`src/rtl/irq_request_latch.sv`:
```
// irq_request_latch
// -----------------
// Front-end stage that sits directly upstream of the 8-to-3 priority encoder.
// It synchronizes eight raw request lines and latches them into a pending
// register. Pending requests can be masked. The stage then presents the result
// to the encoder and handshakes the chosen index back in. Only one request is
// in service at a time, and an end-of-interrupt handshake releases it. The
// priority decision itself is left to the encoder.
//
// Ports:
//   clk_i         single clock, all logic on the rising edge
//   reset_i       synchronous active-high reset, clears all state
//   request_i     raw asynchronous request lines, bit 7 highest priority
//   maskWrite_i   load the mask register from maskData_i this cycle
//   maskData_i    new mask value (1 = masked)
//   ack_i         consumer accepts the currently presented request
//   ackIndex_i    index being accepted (encoder output)
//   eoi_i         end of service for the in-service request
//   pending_o     pend & ~mask, feeds the encoder input
//   notEn_o       encoder enable, active-low, 0 only while requesting
//   irq_o         request to the consumer, 1 only while requesting
//   inService_o   one-hot in-service request, all-zero when none
//   mask_o        current mask register
//   ackErr_o      one-cycle pulse on an illegal ack
module irq_request_latch #(
  parameter bit         EDGE_MODE   = 1'b1,
  parameter int         SYNC_STAGES = 2,
  parameter logic [7:0] MASK_RESET  = 8'hFF
) (
  input  logic       clk_i,
  input  logic       reset_i,
  input  logic [7:0] request_i,
  input  logic       maskWrite_i,
  input  logic [7:0] maskData_i,
  input  logic       ack_i,
  input  logic [2:0] ackIndex_i,
  input  logic       eoi_i,
  output logic [7:0] pending_o,
  output logic       notEn_o,
  output logic       irq_o,
  output logic [7:0] inService_o,
  output logic [7:0] mask_o,
  output logic       ackErr_o
);

  typedef enum logic [1:0] {
    IDLE,
    REQ,
    SERVICE
  } state_t;

  // Synchronizer chain per line, plus one extra history flop for edge detect.
  logic [7:0] sync_q [SYNC_STAGES];
  logic [7:0] prev_q;
  logic [7:0] syncOut;
  logic [7:0] setVec;

  state_t     state_q, state_d;
  logic [7:0] pend_q, pend_d;
  logic [7:0] mask_q, mask_d;
  logic [7:0] inService_q, inService_d;
  logic       ackErr_q, ackErr_d;

  logic [7:0] valid;
  logic [7:0] clrVec;
  logic       ackLegal;

  assign syncOut = sync_q[SYNC_STAGES-1];

  // In edge mode a line only pends on its synchronized rising edge.
  // In level mode it pends on every cycle that it is high.
  assign setVec = EDGE_MODE ? (syncOut & ~prev_q) : syncOut;

  // Requests that are pending and not masked.
  assign valid    = pend_q & ~mask_q;
  assign ackLegal = (state_q == REQ) && ack_i && valid[ackIndex_i];

  // Synchronizer and edge-history flops. They clear on reset, so a line that
  // is already high when reset deasserts is seen as one fresh rising edge.
  always_ff @(posedge clk_i) begin
    if (reset_i) begin
      for (int i = 0; i < SYNC_STAGES; i++) begin
        sync_q[i] <= '0;
      end
      prev_q <= '0;
    end else begin
      sync_q[0] <= request_i;
      for (int i = 1; i < SYNC_STAGES; i++) begin
        sync_q[i] <= sync_q[i-1];
      end
      prev_q <= syncOut;
    end
  end

  // Next-state logic for the request FSM, the pend/in-service registers and
  // the mask. The decision is taken against the mask as it stands now, so a
  // mask write only affects the FSM from the following cycle.
  always_comb begin
    state_d     = state_q;
    inService_d = inService_q;
    ackErr_d    = 1'b0;
    clrVec      = '0;
    mask_d      = maskWrite_i ? maskData_i : mask_q;

    unique case (state_q)
      IDLE: begin
        if (ack_i) ackErr_d = 1'b1;
        if (valid != '0) state_d = REQ;
      end
      REQ: begin
        if (ackLegal) begin
          clrVec      = 8'b1 << ackIndex_i;
          inService_d = 8'b1 << ackIndex_i;
          state_d     = SERVICE;
        end else begin
          if (ack_i) ackErr_d = 1'b1;
          if (valid == '0) state_d = IDLE;
        end
      end
      SERVICE: begin
        if (ack_i) ackErr_d = 1'b1;
        if (eoi_i) begin
          inService_d = '0;
          state_d     = IDLE;
        end
      end
      default: state_d = IDLE;
    endcase

    // If a bit is set and cleared in the same cycle, the set wins, so a
    // rising edge that arrives together with its ack is not lost.
    pend_d = (pend_q & ~clrVec) | setVec;
  end

  // State registers. Reset overrides every other input, including a request
  // that is in the middle of service.
  always_ff @(posedge clk_i) begin
    if (reset_i) begin
      state_q     <= IDLE;
      pend_q      <= '0;
      mask_q      <= MASK_RESET;
      inService_q <= '0;
      ackErr_q    <= 1'b0;
    end else begin
      state_q     <= state_d;
      pend_q      <= pend_d;
      mask_q      <= mask_d;
      inService_q <= inService_d;
      ackErr_q    <= ackErr_d;
    end
  end

  // Pending is never gated by state. The encoder is enabled only while in REQ.
  assign pending_o   = pend_q & ~mask_q;
  assign irq_o       = (state_q == REQ);
  assign notEn_o     = ~(state_q == REQ);
  assign inService_o = inService_q;
  assign mask_o      = mask_q;
  assign ackErr_o    = ackErr_q;

endmodule

```
`config.mk`:
```
export PLATFORM = ihp-sg13g2
export DESIGN_NAME = irq_request_latch
export DESIGN_NICKNAME = d
export VERILOG_FILES = /design/src/rtl/irq_request_latch.sv
export SDC_FILE = /design/constraint.sdc
export NUM_CORES = 1
export LEC_CHECK = 0
export BUFFER_PORTS_ARGS = -buffer_cell sg13g2_buf_2
export CAP_MARGIN = 15
export CORE_UTILIZATION = 49
export DETAILED_ROUTE_END_ITERATION = 10
export PLACE_DENSITY = 0.82
export SYNTH_ARGS = -nofsm -noshare
export SYNTH_HDL_FRONTEND = slang
export SYNTH_SLANG_ARGS = --single-unit
```
`constraint.sdc`:
```
create_clock -name clk_i -period 1.1 [get_ports clk_i]
set_clock_uncertainty 0.15 [all_clocks]
set_input_delay 0.11 -clock clk_i [delete_from_list [all_inputs] [get_ports clk_i]]
set_output_delay 0.11 -clock clk_i [all_outputs]
set_load 0.01 [all_outputs]
```
Word level (Yosys, flattened, before mapping) --
Memory sizes are Yosys's and may differ from the RTL's. Cells that the tools add are included.
Word-level totals: RAM bits 16, memories kept 1, flip-flop bits (word level) 35, ROM bits 0, bits in latches 0
Cells by class: magnitude comparators 1, bitwise logic cells 10, shift-type cells 1, equality and inequality tests 6, add/sub/neg operators 0, multipliers 0, multiplexer cells 20, div/mod/pow operators 0, reduce and logical (&&, ||, !) cells 9
Memories:
- sync_q | depth 2, bits a word 8, read ports 2, clocked after Yosys merged registers in 0, wr ports 2, line 53 | logic [7:0] sync_q [SYNC_STAGES];
Operators with widths (number):
- 8-bit 2-to-1 mux | 6
- 8-bit AND | 3
- 8-bit NOT | 3
- 8-bit one-hot mux with 2 select lines | 1
- 8-bit zero test | 1
- 2-bit 2-to-1 mux | 4
- 8-bit OR | 1
- 8-bit nonzero test | 1
- 1-bit by 3-bit left shift with 8-bit output, first input constant | 1
- 1-bit 2-to-1 mux | 6
- 2-bit one-hot mux with 3 select lines | 1
- 3-bit AND reduction | 2
- 3-bit by 4-bit < comparator with 1-bit output, second input constant | 1
- 2-bit inequality test, second input constant | 2
- 1-bit binary-select mux with 3-bit select | 1
- 3-bit by 1-bit inequality test with 1-bit output, second input constant | 1
- 2-bit by 1-bit == test with 1-bit output, second input constant | 1
- 2-bit == test, second input constant | 1
- 1-bit logical AND | 2
- 2-bit zero test | 1
- 2-bit by 1-bit inequality test with 1-bit output, second input constant | 1
- 1-bit OR | 2
- 1-bit one-hot mux with 2 select lines | 1
- 2-bit nonzero test | 1
- 2 further kinds | 2

Longest topological paths before layout --
Gate-level depths: netlist of run 1.
word-level depth 10, mapped depth 7, mapped depth without buffers 5

Worst setup path after synthesis of run 1 --
No wires, ideal clock.
path kind register to register, start point register mask_q[1], in the netlist mask_o[1], end point register pend_q[1], slack -55 ps, arrival time 886 ps, clock period less this slack 1155 ps, cell stages (with the launch flop) 7, setup time 119 ps, path buffers 1, cells stage by stage dfrbpq_1 nand2b_1 mux2_1 o21ai_1 buf_4 nand4_1 a21o_1
On the way: cells in the longest elaborated chain, start to end 10
RTL lines:
- from (decl) | line 60 | logic [7:0] mask_q, mask_d;
- from (signal assigned) | line 147 | mask_q <= mask_d;
- 8-bit NOT | line 75 | assign valid = pend_q & ~mask_q;
- 8-bit AND | line 75
- 1-bit binary-select mux with 3-bit select | line 76 | assign ackLegal = (state_q == REQ) && ack_i && valid[ackIndex_i];
- 1-bit 2-to-1 mux (not written as such) | line 76
- 1-bit logical AND | line 76
- 8-bit 2-to-1 mux | line 111 | if (ackLegal) begin
- 8-bit 2-to-1 mux | line 105 | unique case (state_q)
- 8-bit NOT | line 132 | pend_d = (pend_q & ~clrVec) | setVec;
- 8-bit AND | line 132
- 8-bit OR | line 132
- to (signal assigned) | line 146 | pend_q <= pend_d;
- to (decl) | line 59 | logic [7:0] pend_q, pend_d;
Every way passes these cells. The select of a mux whose other input is x is not followed. A chain may end at the register's enable or synchronous reset.

Worst setup path after layout of run 1 --
start point register mask_q[4], in the netlist mask_o[4], end point register inService_q[6], in the netlist inService_o[6]
On the way: cells in the longest elaborated chain, start to end 7
RTL lines:
- 8-bit NOT | line 75
- 8-bit AND | line 75
- 1-bit binary-select mux with 3-bit select | line 76
- 1-bit 2-to-1 mux (not written as such) | line 76
- 1-bit logical AND | line 76
- 2-bit by 1-bit inequality test with 1-bit output (no source line)
- 3-bit AND reduction (no source line)
- to (signal assigned) | line 148 | inService_q <= inService_d;
- to (decl) | line 61 | logic [7:0] inService_q, inService_d;
Every way passes these cells. The select of a mux whose other input is x is not followed.

==> flow_summary_export.csv, run 1 <==
group,metric,value,unit
outcome,status,"finished, violations left",
outcome,violations,"negative setup slack",
power_and_ir_drop,p_sw_share,15.7,%
floorplanning,fp.dieW,126,um
floorplanning,io_pins,51,
grt,grtUsagemetal2,21.6,%
grt,antenna_found_initial,0,
sta,drv_fanout,0,
yosys,synth_area,0.00404,sq mm
route,wl_per_cell,21.4,um
floorplanning,dieArea,0.0158,sq mm
placed_design,place_inst,359,
grt,track_usage,7.77,%
power_and_ir_drop,p_clk_share,19.7,%
floorplanning,coreArea,0.00785,sq mm
clocking,numCtsBuffers,9,
sta,tightest_slew,0.245,ns
critical_path,cp.arrival,1.21,ns
sta,setup_ws,-0.154,ns
route,vias_per_cell,5.09,
clocking,tritoncts,"built",
critical_path,cp_max_fo,8,
power_and_ir_drop,comb_power_share,9.2,%
clocking,clk_latency,0.24,ns
placed_design,dp_hpwl,6250,um
floorplanning,nWellTaps,0,
sta,setup_violations,19,
grt,grt_pass1_wl,13500,um
cells_and_area,num-fill-cells,334,
clocking,h-tree-depth,3,
critical_path,start_kind,"register",
placed_design,pre_cts_slack,-0.170,ns
route,routed_wl,8470,um
power_and_ir_drop,intPower,0.00306,W
route,drt_iter0_markers,80,
cells_and_area,area_delta_synth_final,42.6,%
sta,slew_violations,0,
yosys,ys_seq_area_share,61.8,%
grt,globalRoutemetal3Util,10.8,%
yosys,netlist_instances,210,
yosys,yosysMostFrequentCell,"dfrbpq_1",
sta,fmax,0.797,GHz
sta,hold_viol,0,
cells_and_area,finalNetCount,416,
grt,grt_pass1_vias,2095,
route,drc,0,
floorplanning,die_h,126,um
yosys,ys_top_cells_by_area,"dfrbpq_1 (62%), nor2b_1 (7.2%), nand2b_1 (4.5%)",
grt,use_metal4,0,%
sta,rsz0062_at_grt,"true",
power_and_ir_drop,seqPwrFrac,71.2,%
yosys,synthTopCellsByCount,"dfrbpq_1 (51), nor2b_1 (32), nand2b_1 (20)",
power_and_ir_drop,power,0.00363,W
grt,grt_max_degree,9,
floorplanning,std_cell_rows,23,
yosys,synth_top_cell_area_share,61.8,%
critical_path,end_kind,"register",
grt,top_usage_layer,"Metal2",
route,ant_nets,0,
critical_path,critical_path_class,"register to register",
placed_design,gp_congestion,0.474,
worst_hold_path,hold_class,"input pin to register",
yosys,yosys.cell_types.count,26,
power_and_ir_drop,p_sw,0.000571,W
sta,setup-tns-final,-2.09,ns
critical_path,cp.required,1.06,ns
route,vias,2009,
power_and_ir_drop,ir_drop,0.00566,V
yosys,synth_area_per_cell,19.2,sq um
grt,grt_overflow_total,0,
sta,period_needed,1.25,ns
clocking,clkTransAtPathRegs,0.05,ns
cells_and_area,antenna_cells,0,
cells_and_area,layout-drive-gt1-share,20.8,%
yosys,synth_largest_area_cell,"dfrbpq_1",
sta,post-route-period-util,114,%
run,max_cap_violations,0,
sta,relSlewSlack,90.2,%
yosys,ys_ff_latch,51,
critical_path,reg2regPathDepth,7,
yosys,ys.flop_type,"dfrbpq_1",
clocking,ctsLongestPathBuffers,2,
floorplanning,initial_core_util,51.5,%
clocking,cts.sinks,51,
route,drt_pass1_iterations,4,
cells_and_area,fin_cells,395,
power_and_ir_drop,power.leakage,173,nW
placed_design,io_buffers,50,
yosys,yosysWarnings,1,
power_and_ir_drop,cellPowerDensity,629,mW/mm^2
worst_hold_path,whs_path_depth,3,
clocking,root_buffer,"buf_4",
[cell families (layout without fill, tap and decap cells)]
logic type             after synthesis  count (layout)  synth area share [%]
muxes                                2               2                 0.898
buffers and inverters               21             156                  4.85
AOI/OAI and AO/OA                   24              24                  6.37
DFF                                 51              51                  61.8
and+or+nand+nor                    111             111                  25.9
other                                1              51                 0.180
[cell usage in the layout (no fill, tap or decap)]
| master | n |
|---|---|
| a21o_1 | 2 |
| a21oi_1 | 1 |
| a21oi_2 | 2 |
| a221oi_1 | 5 |
| a22oi_1 | 3 |
| and2_1 | 2 |
| and3_1 | 7 |
| buf_1 | 51 |
| buf_2 | 55 |
| buf_4 | 10 |
| buf_8 | 4 |
| dfrbpq_1 | 47 |
| dfrbpq_2 | 4 |
| dlygate4sd3_1 | 20 |
| inv_1 | 15 |
| inv_2 | 1 |
| mux2_1 | 2 |
| nand2_1 | 14 |
| nand2b_1 | 19 |
| nand2b_2 | 1 |
| nand3_1 | 17 |
| nand4_1 | 9 |
| nor2_1 | 2 |
| nor2b_1 | 30 |
| nor2b_2 | 4 |
| nor3_1 | 1 |
| nor4_1 | 4 |
| nor4_2 | 1 |
| o21ai_1 | 11 |
| tiehi | 51 |
[layer usage]
layer,wire [um],part of all wire (%),up-vias
Metal5,0,0,-
Metal2,4640,55,875
Metal3,3480,41,59
Metal4,354,4.2,0
Metal1,-,-,1075
[through the flow]
stage / cell area [sq um] / utilization [%] / hold WS [ns]
6_report: 5760 / 73.5 / 0.0232
5_1_grt: 5760 / 73.5 / 0.00121
4_1_cts: 5740 / 73.1 / 0.000972
3_5_place_dp: 5220 / 66.6 / 0.100
3_3_place_gp: 5220 / 66.6 / 0.0977
2_1_floorplan: 4420 / - / 0.0214
[sequential cells by signal, indices dropped and copies added, names as in the netlist]
name / count
state_q: 2
pend_q: 8
mask_o: 8
inService_o: 8
ackErr_o: 1
prev_q: 8
sync_q: 16
[power groups by stage]
stage                     registers (W)  clock network [W]  logic (W)
after floorplan                 0.00261                  0   0.000137
after global placement          0.00261                  0   0.000264
after detailed placement        0.00261                  0   0.000274
after CTS                       0.00258           0.000744   0.000321
after global routing            0.00258           0.000820   0.000365
final                           0.00258           0.000713   0.000333
[worst max-delay path, stage by stage (launching register included)]
cell,delay [ns]
dfrbpq_1,0.19
nand2b_1,0.11
mux2_1,0.15
o21ai_1,0.12
buf_2,0.13
buf_8,0.08
nand4_1,0.12
o21ai_1,0.07
[path summary, 6_finish.rpt]
kind,startpoint,endpoint,slack [ns]
max,mask_o[4],inService_o[6],-0.15
min,ackIndex_i[2],pend_q[3],0.02
max reg2reg,mask_o[4],inService_o[6],-0.15
min reg2reg,sync_q[0][7],sync_q[0][15],0.11
[cell type report]
cell class | instances | area [sq um] | area share, %
repair buffers | 131 | 1300 | 22.6
multi-input cells | 137 | 1360 | 23.7
clock buffers | 9 | 131 | 2.27
flip-flops and latches | 51 | 2510 | 43.5
clock inverters | 5 | 27.2 | 0.472
inverters | 11 | 61.7 | 1.07
tie cells | 51 | 370 | 6.42
[timing repair]
| action | CTS | global route |
|---|---|---|
| hold buffers | 20 | 0 |
| pin swaps | 11 | 4 |
| setup buffers | 3 | 1 |
| endpoints found under the setup margin | 19 | 23 |
| cloned | 0 | 0 |
| endpoints found under the hold margin | 19 | 0 |
| resized for setup | 4 | 6 |
No activity file was read; power rests on OpenSTA's default activity.
==> run 2, diff against run 1 <==
--- a/config.mk
+++ b/config.mk
@@ -10,6 +10,7 @@
 export CORE_UTILIZATION = 49
 export DETAILED_ROUTE_END_ITERATION = 10
 export PLACE_DENSITY = 0.82
+export RECOVER_POWER = 25
 export SYNTH_ARGS = -nofsm -noshare
 export SYNTH_HDL_FRONTEND = slang
 export SYNTH_SLANG_ARGS = --single-unit
==> flow_summary_export.csv, run 2 (synthesized netlist as in run 1, its figures left out) <==
group,metric,value,unit
outcome,status,"finished, violations left",
outcome,violations,"negative setup slack",
cells_and_area,final_common_cell,"buf_1",
grt,antenna_found_initial,0,
critical_path,reg2regPathDepth,7,
clocking,clkTransAtPathRegs,0.05,ns
worst_hold_path,whs_path_depth,3,
floorplanning,coreArea,0.00785,sq mm
placed_design,gp_congestion,0.474,
run,max_cap_violations,0,
route,drc,0,
route,ant_nets,0,
sta,rsz0062_at_grt,"true",
critical_path,reg2reg_slack,-0.16,ns
critical_path,path_delay_family,"simple AND/OR/NAND/NOR gates",
sta,tightest_slew,0.252,ns
critical_path,slowest_delay,0.19,ns
critical_path,start_kind,"register",
grt,grt_pass1_vias,2095,
clocking,clk_latency,0.24,ns
critical_path,critPathMostFrequentCell,"o21ai_1",
critical_path,cp_max_fo,8,
grt,grt_pass1_wl,13500,um
route,vias_per_cell,5.07,
power_and_ir_drop,cellPowerDensity,631,mW/mm^2
route,wl_metal3,3430,um
sta,setup_violations,19,
critical_path,path_depth,7,
critical_path,worst_r2r_endpoint,"inService_o[6]",
sta,post-route-period-util,115,%
grt,track_usage,7.77,%
route,routed_wl,8480,um
cells_and_area,finalNetCount,416,
cells_and_area,final_cell_mix,"buf_1 (59), tiehi (51), dfrbpq_1 (47), buf_2 (47), nor2b_1 (30)",
power_and_ir_drop,power,0.00363,W
route,drt_iter0_markers,123,
critical_path,cp.required,1.06,ns
critical_path,worst_path_max_delay_cell,"dfrbpq_1",
clocking,h-tree-depth,3,
placed_design,placed_area,0.00522,sq mm
floorplanning,dieArea,0.0158,sq mm
critical_path,r2r_start,"mask_o[4]",
floorplanning,nWellTaps,0,
clocking,cts.sinks,51,
sta,relSlewSlack,89.9,%
critical_path,end_kind,"register",
grt,grt_overflow_total,0,
worst_hold_path,holdPathEnd,"pend_q[3]",
route,wl_metal2,4660,um
floorplanning,initial_core_util,51.5,%
sta,fmax,0.792,GHz
worst_hold_path,hold_class,"input pin to register",
sta,drv_fanout,0,
route,vias,2001,
critical_path,critical_path_class,"register to register",
grt,grt_max_degree,9,
route,wl_metal4,362,um
route,wl_per_cell,21.5,um
power_and_ir_drop,power.leakage,173,nW
route,dr.max_layer_used,"Metal5",
critical_path,cp.arrival,1.22,ns
worst_hold_path,min_from,"ackIndex_i[2]",
floorplanning,fp.dieW,126,um
placed_design,io_buffers,50,
critical_path,cp_cell_sequence,"nand2b_1, mux2_1, o21ai_1, buf_2, buf_8, nand4_1, o21ai_1",
cells_and_area,layout-drive-gt1-share,18.7,%
sta,slew_violations,0,
cells_and_area,top_register,"sync_q",
cells_and_area,area_delta_synth_final,42.2,%
clocking,numCtsBuffers,9,
clocking,tritoncts,"built",
clocking,root_buffer,"buf_4",
cells_and_area,antenna_cells,0,
floorplanning,std_cell_rows,23,
cells_and_area,fin_area,0.00575,sq mm
sta,setup_ws,-0.163,ns
sta,hold_viol,0,
route,drt_pass1_iterations,4,
clocking,ctsLongestPathBuffers,2,
cells_and_area,num-fill-cells,337,
floorplanning,io_pins,51,
placed_design,dp_hpwl,6250,um
power_and_ir_drop,ir_drop,0.00565,V
critical_path,crit_buf_inv,2,
sta,period_needed,1.26,ns
floorplanning,die_h,126,um
cells_and_area,largest_register_ffs,16,
==> run 2: power breakdown <==
group,switching [W],internal (W)
combinational,0.000154,0.000177
clock,0.000400,0.000315
sequential,0.0000192,0.00256
==> run 2: worst max path at each step <==
stage	slack (ns)	start	to
floorplan	-0.05	mask_o[1]	inService_o[2]
global placement	-0.09	mask_o[1]	inService_o[1]
detailed placement	-0.17	ackIndex_i[0]	pend_q[7]
CTS	-0.12	mask_o[1]	inService_o[0]
global route	-0.23	mask_o[1]	inService_o[5]
finish	-0.16	mask_o[4]	inService_o[6]
==> run 2: final cells by class <==
type                    count  area, sq um  share of cell area [%]
flip-flops and latches     51         2510                    43.6
clock buffers               9          131                    2.27
clock inverters             5         27.2                   0.473
repair buffers            131         1290                    22.4
inverters                  11         61.7                    1.07
tie cells                  51          370                    6.44
multi-input cells         137         1360                    23.7
==> run 2: layer usage <==
metal / GRT usage, % / up-vias
Metal1: - / 1077
Metal4: 0 / 3
Metal5: 0 / -
Metal3: 10.8 / 65
Metal2: 21.6 / 856
==> run 2: timing repair <==
action,4_1_cts,5_1_grt
pin swaps,11,4
setup buffers,3,1
setup endpoints to repair,19,23
hold buffers,20,0
resized for setup,4,6
endpoints found under the hold margin,19,0
==> run 2: worst min-delay path, delay by kind of cell <==
family,cells,cell delay (ns)
buffers and inverters,1,0.09
AND/OR/NAND/NOR,1,0.07
AO/OA/AOI/OAI,1,0.07
==> run 2: stage by stage <==
stage                     hold slack (ns)  utilization [%]  setup TNS, ns  std cells  setup WS, ns
after CTS                        0.000972             73.1          -1.55        395        -0.116
after global placement             0.0977             66.6         -0.939        359       -0.0938
after floorplan                    0.0214                -         -0.578        260       -0.0539
after detailed placement            0.100             66.6          -2.33        359        -0.170
final                              0.0195             73.3          -2.16        395        -0.163
after global routing              0.00121             73.3          -3.66        395        -0.234
==> run 3, diff against run 2 <==
--- a/config.mk
+++ b/config.mk
@@ -7,9 +7,11 @@
 export LEC_CHECK = 0
 export BUFFER_PORTS_ARGS = -buffer_cell sg13g2_buf_2
 export CAP_MARGIN = 15
-export CORE_UTILIZATION = 49
+export CELL_PAD_IN_SITES_DETAIL_PLACEMENT = 2
+export CELL_PAD_IN_SITES_GLOBAL_PLACEMENT = 2
+export CORE_UTILIZATION = 33
 export DETAILED_ROUTE_END_ITERATION = 10
-export PLACE_DENSITY = 0.82
+export PLACE_DENSITY_LB_ADDON = 0.1
 export RECOVER_POWER = 25
 export SYNTH_ARGS = -nofsm -noshare
 export SYNTH_HDL_FRONTEND = slang
==> flow_summary_export.csv, run 3 (synthesized netlist as in run 1, its figures left out) <==
group,metric,value,unit
grt,grt_pass1_wl,14600,um
floorplanning,io_pins,51,
route,wl_per_cell,22.9,um
sta,relSlewSlack,90.7,%
cells_and_area,largest_register_ffs,16,
clocking,cts.sinks,51,
placed_design,gp_congestion,0.461,
sta,fmax,0.781,GHz
clocking,clkTransAtPathRegs,0.05,ns
route,wl_metal3,3610,um
cells_and_area,final_cell_mix,"buf_2 (57), tiehi (51), buf_1 (51)",
run,max_cap_violations,0,
power_and_ir_drop,ir_drop,0.00804,V
route,vias,1885,
critical_path,start_kind,"register",
critical_path,cp.required,1.06,ns
sta,drv_fanout,0,
cells_and_area,antenna_cells,0,
clocking,numCtsBuffers,9,
cells_and_area,top_register,"sync_q",
floorplanning,fp.dieW,146,um
floorplanning,nWellTaps,0,
power_and_ir_drop,power,0.00362,W
sta,rsz0062_at_grt,"true",
floorplanning,coreArea,0.0117,sq mm
clocking,h-tree-depth,3,
floorplanning,dieArea,0.0212,sq mm
grt,grt_max_degree,9,
critical_path,end_kind,"register",
placed_design,pre_cts_slack,-0.172,ns
power_and_ir_drop,power.leakage,394,nW
cells_and_area,final_common_cell,"buf_2",
route,vias_per_cell,4.77,
cells_and_area,area_delta_synth_final,42.5,%
sta,setup_violations,19,
power_and_ir_drop,cellPowerDensity,628,mW/mm^2
grt,grt_pass1_vias,2240,
floorplanning,die_h,146,um
grt,grt_overflow_total,0,
sta,slew_violations,0,
outcome,status,"finished, violations left",
cells_and_area,finalNetCount,416,
route,dr.max_layer_used,"Metal4",
critical_path,cp.arrival,1.24,ns
sta,tightest_slew,0.233,ns
clocking,root_buffer,"buf_4",
route,drt_iter0_markers,84,
critical_path,cp_max_fo,6,
placed_design,dp_hpwl,6880,um
placed_design,io_buffers,50,
clocking,ctsLongestPathBuffers,2,
sta,post-route-period-util,116,%
floorplanning,initial_core_util,34.6,%
grt,antenna_found_initial,0,
grt,track_usage,6.12,%
sta,hold_viol,0,
route,drt_pass1_iterations,4,
route,ant_nets,0,
sta,setup-tns-final,-2.66,ns
route,wl_metal4,102,um
outcome,violations,"negative setup slack",
route,wl_metal2,5330,um
floorplanning,std_cell_rows,28,
route,routed_wl,9040,um
critical_path,critical_path_class,"register to register",
sta,period_needed,1.28,ns
clocking,clk_latency,0.23,ns
cells_and_area,layout-drive-gt1-share,22.0,%
worst_hold_path,hold_class,"input pin to register",
sta,setup_ws,-0.180,ns
clocking,tritoncts,"built",
route,drc,0,
==> run 3: area by class of cell <==
class | instances | area (sq um)
clock inverter | 5 | 27.2
sequential | 51 | 2510
timing repair buffer | 131 | 1290
multi-input combinational | 137 | 1370
fill | 748 | 5920
tie | 51 | 370
clock buffer | 9 | 131
inverter | 11 | 61.7
==> run 3: through the flow <==
stage	instance area [sq um]	hold WS (ns)	util, %	instances
5_1_grt	5760	0.0971	49.3	395
2_1_floorplan	4420	0.0214	-	260
3_5_place_dp	5200	0.102	44.5	356
3_3_place_gp	5200	0.0977	44.5	356
4_1_cts	5720	0.00834	49.0	394
6_report	5760	0.0997	49.3	395
==> run 3: critical path, stage by stage (launching register included) <==
cell	delay (ns)
dfrbpq_2	0.20
nand2b_1	0.09
mux2_1	0.13
o21ai_1	0.14
buf_2	0.15
buf_2	0.09
nand3_1	0.10
a21oi_2	0.10
==> run 3: worst paths after layout <==
path / startpoint / end / slack (ns) / cells after the start
worst min-delay path: ackIndex_i[2] / inService_o[2] / 0.1 / 5
worst max register to register: mask_o[4] / state_q[1] / -0.18 / 7
worst max-delay path: mask_o[4] / state_q[1] / -0.18 / 7
worst min register to register: sync_q[0][5] / sync_q[0][13] / 0.11 / 1
==> run 3: metal layers <==
layer	up-vias	global-route usage, %
Metal1	1071	-
Metal5	-	0
Metal2	796	16.3
Metal4	0	0
Metal3	18	9.05
==> run 3: report_power, final <==
part / switching, W / total, W / internal, W
combinational: 0.000153 / 0.000328 / 0.000174
clock: 0.000393 / 0.000709 / 0.000315
sequential: 0.0000200 / 0.00258 / 0.00256
==> run 3: what timing repair did <==
action                                 4_1_cts  5_1_grt
cloned                                       0        0
hold buffers                                20        1
resized for setup                            5       11
setup buffers                                4        4
pin swaps                                   13        4
setup endpoints to repair                   20       26
endpoints found under the hold margin       18        1
